File: src/rtl/traffic_sensor_conditioner_if.sv
// Raw detector/button lines in, per-road density levels and latched ped request out.
// Free-running signals with no handshake; the consumer samples the levels when levelValid pulses.
interface traffic_sensor_conditioner_if;
   logic       mainDetectRaw;
   logic       sideDetectRaw;
   logic       pedButtonRaw;
   logic       pedClear;
   logic [2:0] mainTrafficLevel;
   logic [2:0] sideTrafficLevel;
   logic       levelValid;
   logic       pedRequest;

   modport master (
      output mainDetectRaw, sideDetectRaw, pedButtonRaw, pedClear,
      input  mainTrafficLevel, sideTrafficLevel, levelValid, pedRequest
   );

   modport slave (
      input  mainDetectRaw, sideDetectRaw, pedButtonRaw, pedClear,
      output mainTrafficLevel, sideTrafficLevel, levelValid, pedRequest
   );
endinterface

File: src/rtl/traffic_sensor_conditioner.sv
// Sync + debounce of vehicle loops and ped button; saturating per-window vehicle counts; latched ped request.
// Latency: raw edge to debounced edge is 1+DEBOUNCE_CYCLES edges; levels refresh once per window; no backpressure.
module traffic_sensor_conditioner #(
   parameter int DEBOUNCE_CYCLES = 4,
   parameter int WINDOW_CYCLES   = 64
) (
   input logic clk,
   input logic reset,
   traffic_sensor_conditioner_if.slave sensorBus
);
   localparam int MAIN = 0;
   localparam int SIDE = 1;
   localparam int PED  = 2;
   localparam logic [7:0]  DEB_LAST = 8'(DEBOUNCE_CYCLES - 1);
   localparam logic [15:0] WIN_LAST = 16'(WINDOW_CYCLES - 1);

   logic [2:0]  rawIn;
   logic [2:0]  syncS1;
   logic [2:0]  syncS2;
   logic [2:0]  debounced;
   logic [2:0]  flipNow;
   logic [2:0]  riseNow;
   logic [7:0]  stableCnt [3];
   logic [15:0] winCnt;
   logic        winEnd;
   logic [2:0]  mainCount;
   logic [2:0]  sideCount;
   logic [2:0]  mainLevel;
   logic [2:0]  sideLevel;
   logic        levelValidR;
   logic        pedReq;

   function automatic logic [2:0] satInc(input logic [2:0] cnt, input logic ev);
      logic [3:0] sum;
      sum = {1'b0, cnt} + {3'b000, ev};
      return sum[3] ? 3'd7 : sum[2:0];
   endfunction

   assign rawIn  = {sensorBus.pedButtonRaw, sensorBus.sideDetectRaw, sensorBus.mainDetectRaw};
   assign winEnd = (winCnt == WIN_LAST);

   // A channel flips on the edge its stability counter would reach DEBOUNCE_CYCLES.
   always_comb begin
      flipNow = '0;
      riseNow = '0;
      for (int i = 0; i < 3; i++) begin
         flipNow[i] = (syncS2[i] != debounced[i]) && (stableCnt[i] == DEB_LAST);
         riseNow[i] = flipNow[i] & syncS2[i];
      end
   end

   always_ff @(posedge clk) begin
      if (reset) begin
         syncS1      <= '0;
         syncS2      <= '0;
         debounced   <= '0;
         for (int i = 0; i < 3; i++) stableCnt[i] <= '0;
         winCnt      <= '0;
         mainCount   <= '0;
         sideCount   <= '0;
         mainLevel   <= '0;
         sideLevel   <= '0;
         levelValidR <= 1'b0;
         pedReq      <= 1'b0;
      end else begin
         syncS1 <= rawIn;
         syncS2 <= syncS1;

         for (int i = 0; i < 3; i++) begin
            if (flipNow[i]) begin
               debounced[i] <= syncS2[i];
               stableCnt[i] <= '0;
            end else if (syncS2[i] != debounced[i]) begin
               stableCnt[i] <= stableCnt[i] + 8'd1;
            end else begin
               stableCnt[i] <= '0;
            end
         end

         // A rise on the terminal edge belongs to the window that is closing.
         levelValidR <= winEnd;
         if (winEnd) begin
            winCnt    <= '0;
            mainLevel <= satInc(mainCount, riseNow[MAIN]);
            sideLevel <= satInc(sideCount, riseNow[SIDE]);
            mainCount <= '0;
            sideCount <= '0;
         end else begin
            winCnt    <= winCnt + 16'd1;
            mainCount <= satInc(mainCount, riseNow[MAIN]);
            sideCount <= satInc(sideCount, riseNow[SIDE]);
         end

         // Set has priority so a press coinciding with a clear is not lost.
         if (riseNow[PED]) begin
            pedReq <= 1'b1;
         end else if (sensorBus.pedClear) begin
            pedReq <= 1'b0;
         end
      end
   end

   assign sensorBus.mainTrafficLevel = mainLevel;
   assign sensorBus.sideTrafficLevel = sideLevel;
   assign sensorBus.levelValid       = levelValidR;
   assign sensorBus.pedRequest       = pedReq;
endmodule

File: src/flat_wrapper.sv
// flat-port wrapper written by rule: the top's interface ports become plain ports
module traffic_sensor_conditioner_flat 
#(
   parameter int DEBOUNCE_CYCLES = 4,
   parameter int WINDOW_CYCLES   = 64
)
  (clk, reset, sensorBus_mainDetectRaw, sensorBus_sideDetectRaw, sensorBus_pedButtonRaw, sensorBus_pedClear, sensorBus_mainTrafficLevel, sensorBus_sideTrafficLevel, sensorBus_levelValid, sensorBus_pedRequest);
  traffic_sensor_conditioner_if sensorBus_i ();
  input logic clk;
  input logic reset;
  input wire logic [$bits(sensorBus_i.mainDetectRaw)-1:0] sensorBus_mainDetectRaw;
  input wire logic [$bits(sensorBus_i.sideDetectRaw)-1:0] sensorBus_sideDetectRaw;
  input wire logic [$bits(sensorBus_i.pedButtonRaw)-1:0] sensorBus_pedButtonRaw;
  input wire logic [$bits(sensorBus_i.pedClear)-1:0] sensorBus_pedClear;
  output wire logic [$bits(sensorBus_i.mainTrafficLevel)-1:0] sensorBus_mainTrafficLevel;
  output wire logic [$bits(sensorBus_i.sideTrafficLevel)-1:0] sensorBus_sideTrafficLevel;
  output wire logic [$bits(sensorBus_i.levelValid)-1:0] sensorBus_levelValid;
  output wire logic [$bits(sensorBus_i.pedRequest)-1:0] sensorBus_pedRequest;
  assign sensorBus_i.mainDetectRaw = sensorBus_mainDetectRaw;
  assign sensorBus_i.sideDetectRaw = sensorBus_sideDetectRaw;
  assign sensorBus_i.pedButtonRaw = sensorBus_pedButtonRaw;
  assign sensorBus_i.pedClear = sensorBus_pedClear;
  assign sensorBus_mainTrafficLevel = sensorBus_i.mainTrafficLevel;
  assign sensorBus_sideTrafficLevel = sensorBus_i.sideTrafficLevel;
  assign sensorBus_levelValid = sensorBus_i.levelValid;
  assign sensorBus_pedRequest = sensorBus_i.pedRequest;
  traffic_sensor_conditioner #(.DEBOUNCE_CYCLES(DEBOUNCE_CYCLES), .WINDOW_CYCLES(WINDOW_CYCLES)) u_core (.clk(clk), .reset(reset), .sensorBus(sensorBus_i));
endmodule
File: config.mk
export PLATFORM = ihp-sg13g2
export DESIGN_NAME = traffic_sensor_conditioner_flat
export DESIGN_NICKNAME = d
export VERILOG_FILES = /design/src/rtl/traffic_sensor_conditioner_if.sv /design/src/rtl/traffic_sensor_conditioner.sv /design/src/flat_wrapper.sv
export SDC_FILE = /design/constraint.sdc
export NUM_CORES = 1
export LEC_CHECK = 0
export BUFFER_PORTS_ARGS = -buffer_cell sg13g2_buf_2
export CAP_MARGIN = 30
export CORE_ASPECT_RATIO = 1.4
export CORE_UTILIZATION = 35
export DETAILED_ROUTE_END_ITERATION = 7
export PLACE_DENSITY = 0.64
export SYNTH_ARGS = -nofsm -noshare
export SYNTH_HDL_FRONTEND = slang
export SYNTH_SLANG_ARGS = --single-unit
export TNS_END_PERCENT = 20
File: constraint.sdc
create_clock -name clk -period 1.5 [get_ports clk]
set_input_delay 0.075 -clock clk [delete_from_list [all_inputs] [get_ports clk]]
set_output_delay 0.075 -clock clk [all_outputs]
set_load 0.03 [all_outputs]
After elaboration in Yosys (flattened, before gate mapping)
Memory sizes are Yosys's and may differ from the RTL's.
Index checks and enable logic that the tools add are counted.
{ "totals": {"memories": 1, "word_cells": 91, "reg_bits": 39, "ramBits": 24, "out_inout_bits": 8, "inputBits": 6} }
{ "memory_table": {"columns": ["name", "depth", "word_bits", "rd", "rd_ports_with_merged_regs", "wr", "line_no", "source"], "rows": [
  ["u_core.stableCnt", 3, 8, 3, 0, 3, "traffic_sensor_conditioner.sv:23", "logic [7:0] stableCnt [3];"]
]} }
{ "classes": {"bitwise": 12, "n_reduce_logical": 5, "n_mux": 48, "addsub": 6, "eq_ne": 7} }
{ "ops": {"columns": ["cell", "n"], "rows": [
  ["$mux 8", 9],
  ["$mux 1", 37],
  ["$add 8x1->8 const B", 3],
  ["$eq 8x2->1 const B", 3],
  ["$add 16x1->16 const B", 1],
  ["$eq 16x6->1 const B", 1],
  ["$or 1x1->1", 9],
  ["$add 3x1->4", 2],
  ["$mux 3", 2],
  ["$and 1x1->1", 3],
  ["$logic_and 1x1->1", 3],
  ["$ne 1x1->1", 3],
  ["$reduce_bool 2->1", 1],
  ["$reduce_or 2->1", 1]
]} }

Longest topological paths before layout
Gate-level depths: netlist of run 1.
{ "depth": {"ltp_word": 8, "mapped_depth": 7} }

Least setup slack after synthesis of run 1
Ideal clock, no wire load.
{ "synth_timing": {"path_type": "register to register", "from": "register u_core.winCnt[0]", "to": "register u_core.winCnt[1]", "n_path_buf": 2, "setup_slack_ps": 359, "period_less_slack_ps": 1141, "path_stages_with_launch": 8, "required_ps": 1382, "setup_ps": 118, "arrival_time_ps": 1022, "cell_sequence": "dfrbpq_1 -> nand4_1 -> nor3_2 -> and2_1 -> or2_1 -> buf_8 -> buf_8 -> nor2_1"} }
{ "synth_via": {"elab_chain_cells": 2, "word_cells_on_any_way": 3} }
{ "synth_lines": {"columns": ["element", "line_no", "source"], "rows": [
  ["start, declared", "traffic_sensor_conditioner.sv:24", "logic [15:0] winCnt;"],
  ["start signal, assigned", "traffic_sensor_conditioner.sv:89", "winCnt <= winCnt + 16'd1;"],
  ["branches (longest 2 deep; another with $add 16x1->16)", null, null]
]} }
Several ways; the timed one is not identified.
A chain may end at the register's enable or synchronous reset.

Worst setup path after layout of run 1
{ "layout_timing": {"from": "register u_core.winCnt[0]", "to": "register u_core.sideLevel[0] (netlist: u_core.sensorBus.sideTrafficLevel[0])"} }
{ "layout_via": {"elab_chain_cells": 1} }
{ "layout_lines": {"columns": ["element", "line_no", "source"], "rows": [
  ["$eq 16x6->1", "traffic_sensor_conditioner.sv:40", "assign winEnd = (winCnt == WIN_LAST);"],
  ["end signal, assigned", "traffic_sensor_conditioner.sv:85", "sideLevel <= satInc(sideCount, riseNow[SIDE]);"],
  ["end, declared", "traffic_sensor_conditioner.sv:29", "logic [2:0] sideLevel;"]
]} }
No other way between the ends.

==> reports/results.tsv, run 1 <==
metric	value	unit
outcome	finished with violations	
failed_checks	fanout limit	
worstRegToRegCells	6	
finish.net_count	372	
floorplan.die_area	0.02447	mm^2
crit_fanout	8	
worst-setup-path-type	flop to flop	
pin_count	14	
period_minus_slack	1282	ps
max_freq	779.7	MHz
number_of_antenna_violations_at_the_first_check_in_global_routing	0	
cts_buffer_depth	2	
core.rowCount	37	
sequential_element_share_of_the_synthesized_area	60.19	%
grt_pass1_vias	1909	
synthDominantCellAreaShare	60.19	%
syn-instance-count	269	
fin_hold_viols	0	
wl_metal3	2.456	mm
cts_root_buf	sg13g2_buf_8	
start_util	36.03	%
cts-resized-gates	0	
die_height	178.2	um
critPathLaunchType	flop	
p_leak	518.4	nW
viasPerCell	5.016	
cts.sink_count	63	
hold_path_depth	4	
tap-cell-count	0	
dpl_cell_area	0.005655	mm^2
combPwrFrac	1.3	%
antenna_diode_count	0	
fanout_violations	1	
synth_top_cells_by_count	sg13g2_dfrbpq_1, sg13g2_nor2_1, sg13g2_xor2_1	
cts_inserted_buffers	17	
report.final.slew_viol_count	0	
detail_route.wirelength	6.702	mm
endpoint_arrival_time_on_the_critical_path	1450	ps
synth.distinct_cells	26	
sequentialPowerShare	50.7	%
grt_pass1_wl	11.38	mm
gpl.final_weighted_congestion	0.4640	
core	0.01423	mm^2
power-per-cell-area	700.9	mW/mm^2
maximum_vdd_ir_drop	9.161	mV
synth.yosys.warnings	1	
htree_levels	4	
fin_util	45.50	%
synth_top_area_cell	sg13g2_dfrbpq_1	
post_synth_instance_area	0.005127	mm^2
setup-violations-final	0	
unrepaired_setup_endpoints_after_global_routing	no	
multiInputGateArea	0.001898	mm^2
power.clock.fraction	48.0	%
cp-end-kind	flop	
synth.most_common_cell	sg13g2_dfrbpq_1	
total_metal4_wirelength_after_detailed_routing	91	um
nFillCells	842	
min_period_over_period	85.50	%
swShare	13.88	%
drive_gt1_share	9.315	%
worst_margin_slew	328.3	ps
vias	1831	
detailedRoute.firstPassIterationCount	4	
topRoutingLayerUsed	Metal4	
synthesis.area_per_instance	19.06	um^2
cell_internal_pwr	3.909	mW
area.growth.synth_to_final	26.29	%
total_overflow_reported_by_the_global_router	0	
cts_tree	built	
tns	0	ps
worstSkewPairLatency	290	ps
total_switching_power	0.6300	mW
postLayoutCellArea	0.006476	mm^2
holdCritPathClass	input pin to flop	
fp.dieW	137.3	um
max_slew_margin	86.91	%
numPortBuffers	13	
wire_per_inst	18.36	um
max_capacitance_violation_count	0	
metal2_length	4.155	mm
cts.reportedPaths.clkPinSlew	30	ps
fin_worst_skew	4.355	ps
detail_route.drc_violations	0	
holdWs	46.93	ps
ys_top_cells_by_area	sg13g2_dfrbpq_1, sg13g2_nor2_1, sg13g2_xor2_1, sg13g2_xnor2_1, sg13g2_nand2_1	
synth-main-ff-cell	sg13g2_dfrbpq_1	
grt_max_degree	17	
number_of_synthesized_register_bits	63	
detailed_place_hpwl	5.023	mm
antenna_violating_nets_post_route	0	
initialDrtViolationCount	101	
track_usage	4.346	%
final-seq-area	0.003086	mm^2
critPathRequiredTime	1670	ps
-- layout by cell type (no fill, tap or decap), drive strengths merged, types with 3 or more instances in the layout --
| cell | instances |
|---|---|
| nand2 | 20 |
| nor2b | 8 |
| and2 | 12 |
| inv | 13 |
| xor2 | 20 |
| buf | 34 |
| nand4 | 9 |
| a21oi | 3 |
| o21ai | 9 |
| dfrbpq | 63 |
| nor3 | 5 |
| nand3 | 13 |
| nand2b | 4 |
| dlygate4sd3 | 4 |
| xnor2 | 19 |
| mux2 | 5 |
| tiehi | 63 |
| nor2 | 52 |
| nor4 | 3 |
-- registers in the layout, summed over array words and instances, names as in the netlist --
signal,cells
u_core.mainCount,3
u_core.debounced,3
u_core.winCnt,16
u_core.sensorBus.pedRequest,1
u_core.sensorBus.levelValid,1
u_core.syncS2,3
u_core.sideCount,3
u_core.syncS1,3
u_core.stableCnt,24
u_core.sensorBus.mainTrafficLevel,3
u_core.sensorBus.sideTrafficLevel,3
-- power groups by stage --
stage / registers, mW / clock network, mW / logic [mW]
2_1_floorplan: 2.32 / 0 / 0.0442
3_3_place_gp: 2.32 / 0 / 0.0510
3_5_place_dp: 2.32 / 0 / 0.0518
4_1_cts: 2.30 / 2.22 / 0.0583
5_1_grt: 2.30 / 2.28 / 0.0700
6_report: 2.30 / 2.18 / 0.0599
-- metrics by stage --
step | setup slack, ps | power [mW] | std cells
floorplan | 359.3 | 2.362 | 331
global placement | 285.2 | 2.370 | 343
detailed placement | 223.7 | 2.372 | 343
CTS | 210.3 | 4.575 | 365
global route | 77.51 | 4.655 | 365
finish | 217.5 | 4.539 | 365
-- worst paths after layout --
kind	start	end	slack (ps)
max	u_core.winCnt[0]	u_core.sensorBus.sideTrafficLevel[0]	220
max reg2reg	u_core.winCnt[0]	u_core.sensorBus.sideTrafficLevel[0]	220
min	sensorBus_pedClear	u_core.sensorBus.pedRequest	50
min reg2reg	u_core.syncS1[0]	u_core.syncS2[0]	260
-- layout make-up --
cell class                      count  share of cell area, %
Clock buffer                       17                  11.57
Clock inverter                      1                0.08406
Inverter                           12                  1.037
Multi-Input combinational cell    188                  29.31
Sequential cell                    63                  47.66
Tie cell                           63                  7.061
Timing Repair Buffer               21                  3.278
-- cell families (layout without fill, tap and decap cells) --
group	count (synthesis)	after routing	synth area share [%]
muxes	5	5	1.769
and+or+nand+nor	132	132	22.08
xor gates and xnor gates	39	39	11.04
DFF	63	63	60.19
AOI/OAI and AO/OA	12	12	2.123
buffers and inverters	17	51	2.654
other	1	63	0.1415
-- worst max-delay path, stage by stage, from the launching register on --
cell and delay, ps:
sg13g2_dfrbpq_1 220, sg13g2_nand4_1 260, sg13g2_nor3_2 150, sg13g2_and2_1 130
sg13g2_or2_1 120, sg13g2_buf_1 180, sg13g2_o21ai_1 90
-- timing repair --
item / 4_1_cts / 5_1_grt
setup buffers: 0 / 0
hold buffers: 4 / 0
endpoints found under the hold margin: 6 / 0
-- layer usage --
| metal | up-vias | track usage [%] |
|---|---|---|
| Metal1 | 1061 | - |
| Metal2 | 758 | 12.81 |
| Metal3 | 12 | 5.633 |
| Metal4 | 0 | 0 |
| Metal5 | - | 0 |
No activity file was read; power rests on OpenSTA's default activity.
==> run 2, diff against run 1 <==
Settings changed: CTS_BUF_LIST set to sg13g2_buf_8.
Clock period 1.5 ns to 1.6 ns, I/O delays scaled along.
==> run 2 against run 1 <==
The run still ends with fanout limit unresolved. Critical path depth unchanged. Clock-buffer cell count unchanged. Clock power shrank 45%. Critical path type unchanged. Global-route usage barely moved. Design area is 5.5% lower. Worst setup slack gained 110 ps. Worst hold slack got worse by 21 ps. Cell count unchanged. Critical endpoint is now u_core.winCnt[15]. Via count up 1.2%. Sequential power down 6%. Non-clock buffer count unchanged. Combinational power is 8.8% lower.
==> reports/results.tsv, run 2 (synthesis gave the netlist of run 1 again) <==
metric	value	unit
floorplan.die_area	0.02447	mm^2
slowest_delay	230	ps
tns	0	ps
viasPerCell	5.077	
cts_inserted_buffers	17	
die_height	178.2	um
number_of_antenna_violations_at_the_first_check_in_global_routing	0	
top_library_cells_by_usage_in_the_layout_fill_and_taps_aside	sg13g2_dfrbpq_1, sg13g2_tiehi, sg13g2_nor2_1	
worst_hold_path.endpoint	u_core.winCnt[15]	
wire_per_inst	18.41	um
worstRegToRegCells	6	
fin_worst_skew	4.177	ps
worstSkewPairLatency	220	ps
htree_levels	4	
core	0.01423	mm^2
largest_register	u_core.stableCnt	
max_capacitance_violation_count	0	
p_leak	527.6	nW
grt_max_degree	17	
critPathLaunchType	flop	
finish.net_count	372	
antenna_diode_count	0	
cts.reportedPaths.clkPinSlew	30	ps
grt_pass1_wl	11.41	mm
globalRoutemetal2Util	12.50	%
fanout_violations	1	
worst_margin_slew	320.0	ps
path_common_cell	sg13g2_nand4_1	
total_overflow_reported_by_the_global_router	0	
critPathRequiredTime	1700	ps
largest_register_ffs	24	
cts_tree	built	
grt_metal3_use	5.760	%
detail_route.drc_violations	0	
period_minus_slack	1275	ps
worstReg2RegEnd	u_core.winCnt[15]	
unrepaired_setup_endpoints_after_global_routing	no	
maximum_vdd_ir_drop	3.128	mV
holdCritPathClass	input pin to flop	
post_placement_setup_slack	332.8	ps
cp-end-kind	flop	
setup-violations-final	0	
gpl.final_weighted_congestion	0.4738	
ff2ff_setup_slack	330	ps
detail_route.wirelength	6.721	mm
initialDrtViolationCount	131	
outcome	finished with violations	
hold_path_depth	2	
fin_util	42.99	%
area.growth.synth_to_final	19.32	%
cts_root_buf	sg13g2_buf_8	
fin_hold_viols	0	
cts_buffer_depth	2	
rr_startpoint	u_core.winCnt[0]	
vias	1853	
start_util	36.03	%
crit_fanout	5	
numPortBuffers	13	
max_freq	784.4	MHz
cts.sink_count	63	
global_route.usage.metal4	0	%
tap-cell-count	0	
min_period_over_period	79.68	%
critPathSlowestCell	sg13g2_dfrbpq_1	
report.final.slew_viol_count	0	
critical-path-top-delay-family	simple AND/OR/NAND/NOR gates	
drive_gt1_share	9.315	%
finalNonFillerCells	365	
worstHoldStart	reset	
detailedRoute.firstPassIterationCount	4	
power-per-cell-area	556.8	mW/mm^2
timing.critical_path.buf_inv	1	
antenna_violating_nets_post_route	0	
holdWs	25.81	ps
grt_pass1_vias	1942	
grt_max_usage_layer	Metal2	
core.rowCount	37	
max_slew_margin	87.24	%
detailed_place_hpwl	5.089	mm
cp_cell_sequence	nand4_1 -> buf_1 -> nor3_2 -> nand4_1 -> xor2_1 -> nor2_1	
reg.largest.list	u_core.stableCnt x24, u_core.winCnt x16	
setup_ws	325.1	ps
track_usage	4.317	%
endpoint_arrival_time_on_the_critical_path	1380	ps
failed_checks	fanout limit	
post-place-cells	344	
pin_count	14	
fp.dieW	137.3	um
worst-setup-path-type	flop to flop	
## run 2: cell types whose count changed in the layout (fill, tap and decap cells not counted)
cell,before,now
sg13g2_buf_8,1,17
sg13g2_buf_1,4,5
sg13g2_dlygate4sd3_1,4,3
sg13g2_buf_16,16,0
## run 2: final cells by class
| class | instances | area, um^2 |
|---|---|---|
| fillers | 876 | 8114 |
| flip-flops and latches | 63 | 3086 |
| multi-input cells | 188 | 1898 |
| tie cells | 63 | 457.2 |
| clock buffers | 17 | 401.0 |
| repair buffers | 21 | 203.2 |
| inverters | 12 | 67.13 |
| clock inverters | 1 | 5.443 |
## run 2: metrics by stage
| step | instance area [um^2] | total power, mW |
|---|---|---|
| floorplan | 5577 | 2.215 |
| global placement | 5663 | 2.223 |
| detailed placement | 5663 | 2.224 |
| CTS | 6086 | 3.426 |
| global route | 6118 | 3.507 |
| finish | 6118 | 3.407 |
## run 2: worst max-delay path by stage
stage                          start                 to  slack, ps  cells after the start
floorplan           u_core.winCnt[0]   u_core.winCnt[1]        460                      7
global placement    u_core.winCnt[0]  u_core.winCnt[15]        370                      6
detailed placement  u_core.winCnt[0]  u_core.winCnt[15]        330                      6
CTS                 u_core.winCnt[0]  u_core.winCnt[15]        330                      6
global route        u_core.winCnt[0]  u_core.winCnt[15]        220                      6
finish              u_core.winCnt[0]  u_core.winCnt[15]        330                      6
## run 2: timing repair
item / CTS / global route
hold endpoints to repair: 1 / 2
setup buffers: 0 / 0
hold buffers: 1 / 2
endpoints found under the setup margin: 0 / 0
gates resized for setup: 0 / 0
## run 2: layer usage
layer,wire length [um],part of all wire (%)
Metal2,4175,62
Metal3,2463,37
Metal4,82,1.2
Metal5,0,0
## run 2: power by group
group | internal, mW | switching [mW] | total [mW]
Clock | 0.772 | 0.423 | 1.19
Sequential | 2.15 | 0.00727 | 2.16
Combinational | 0.0189 | 0.0356 | 0.0546
Total | 2.94 | 0.466 | 3.41
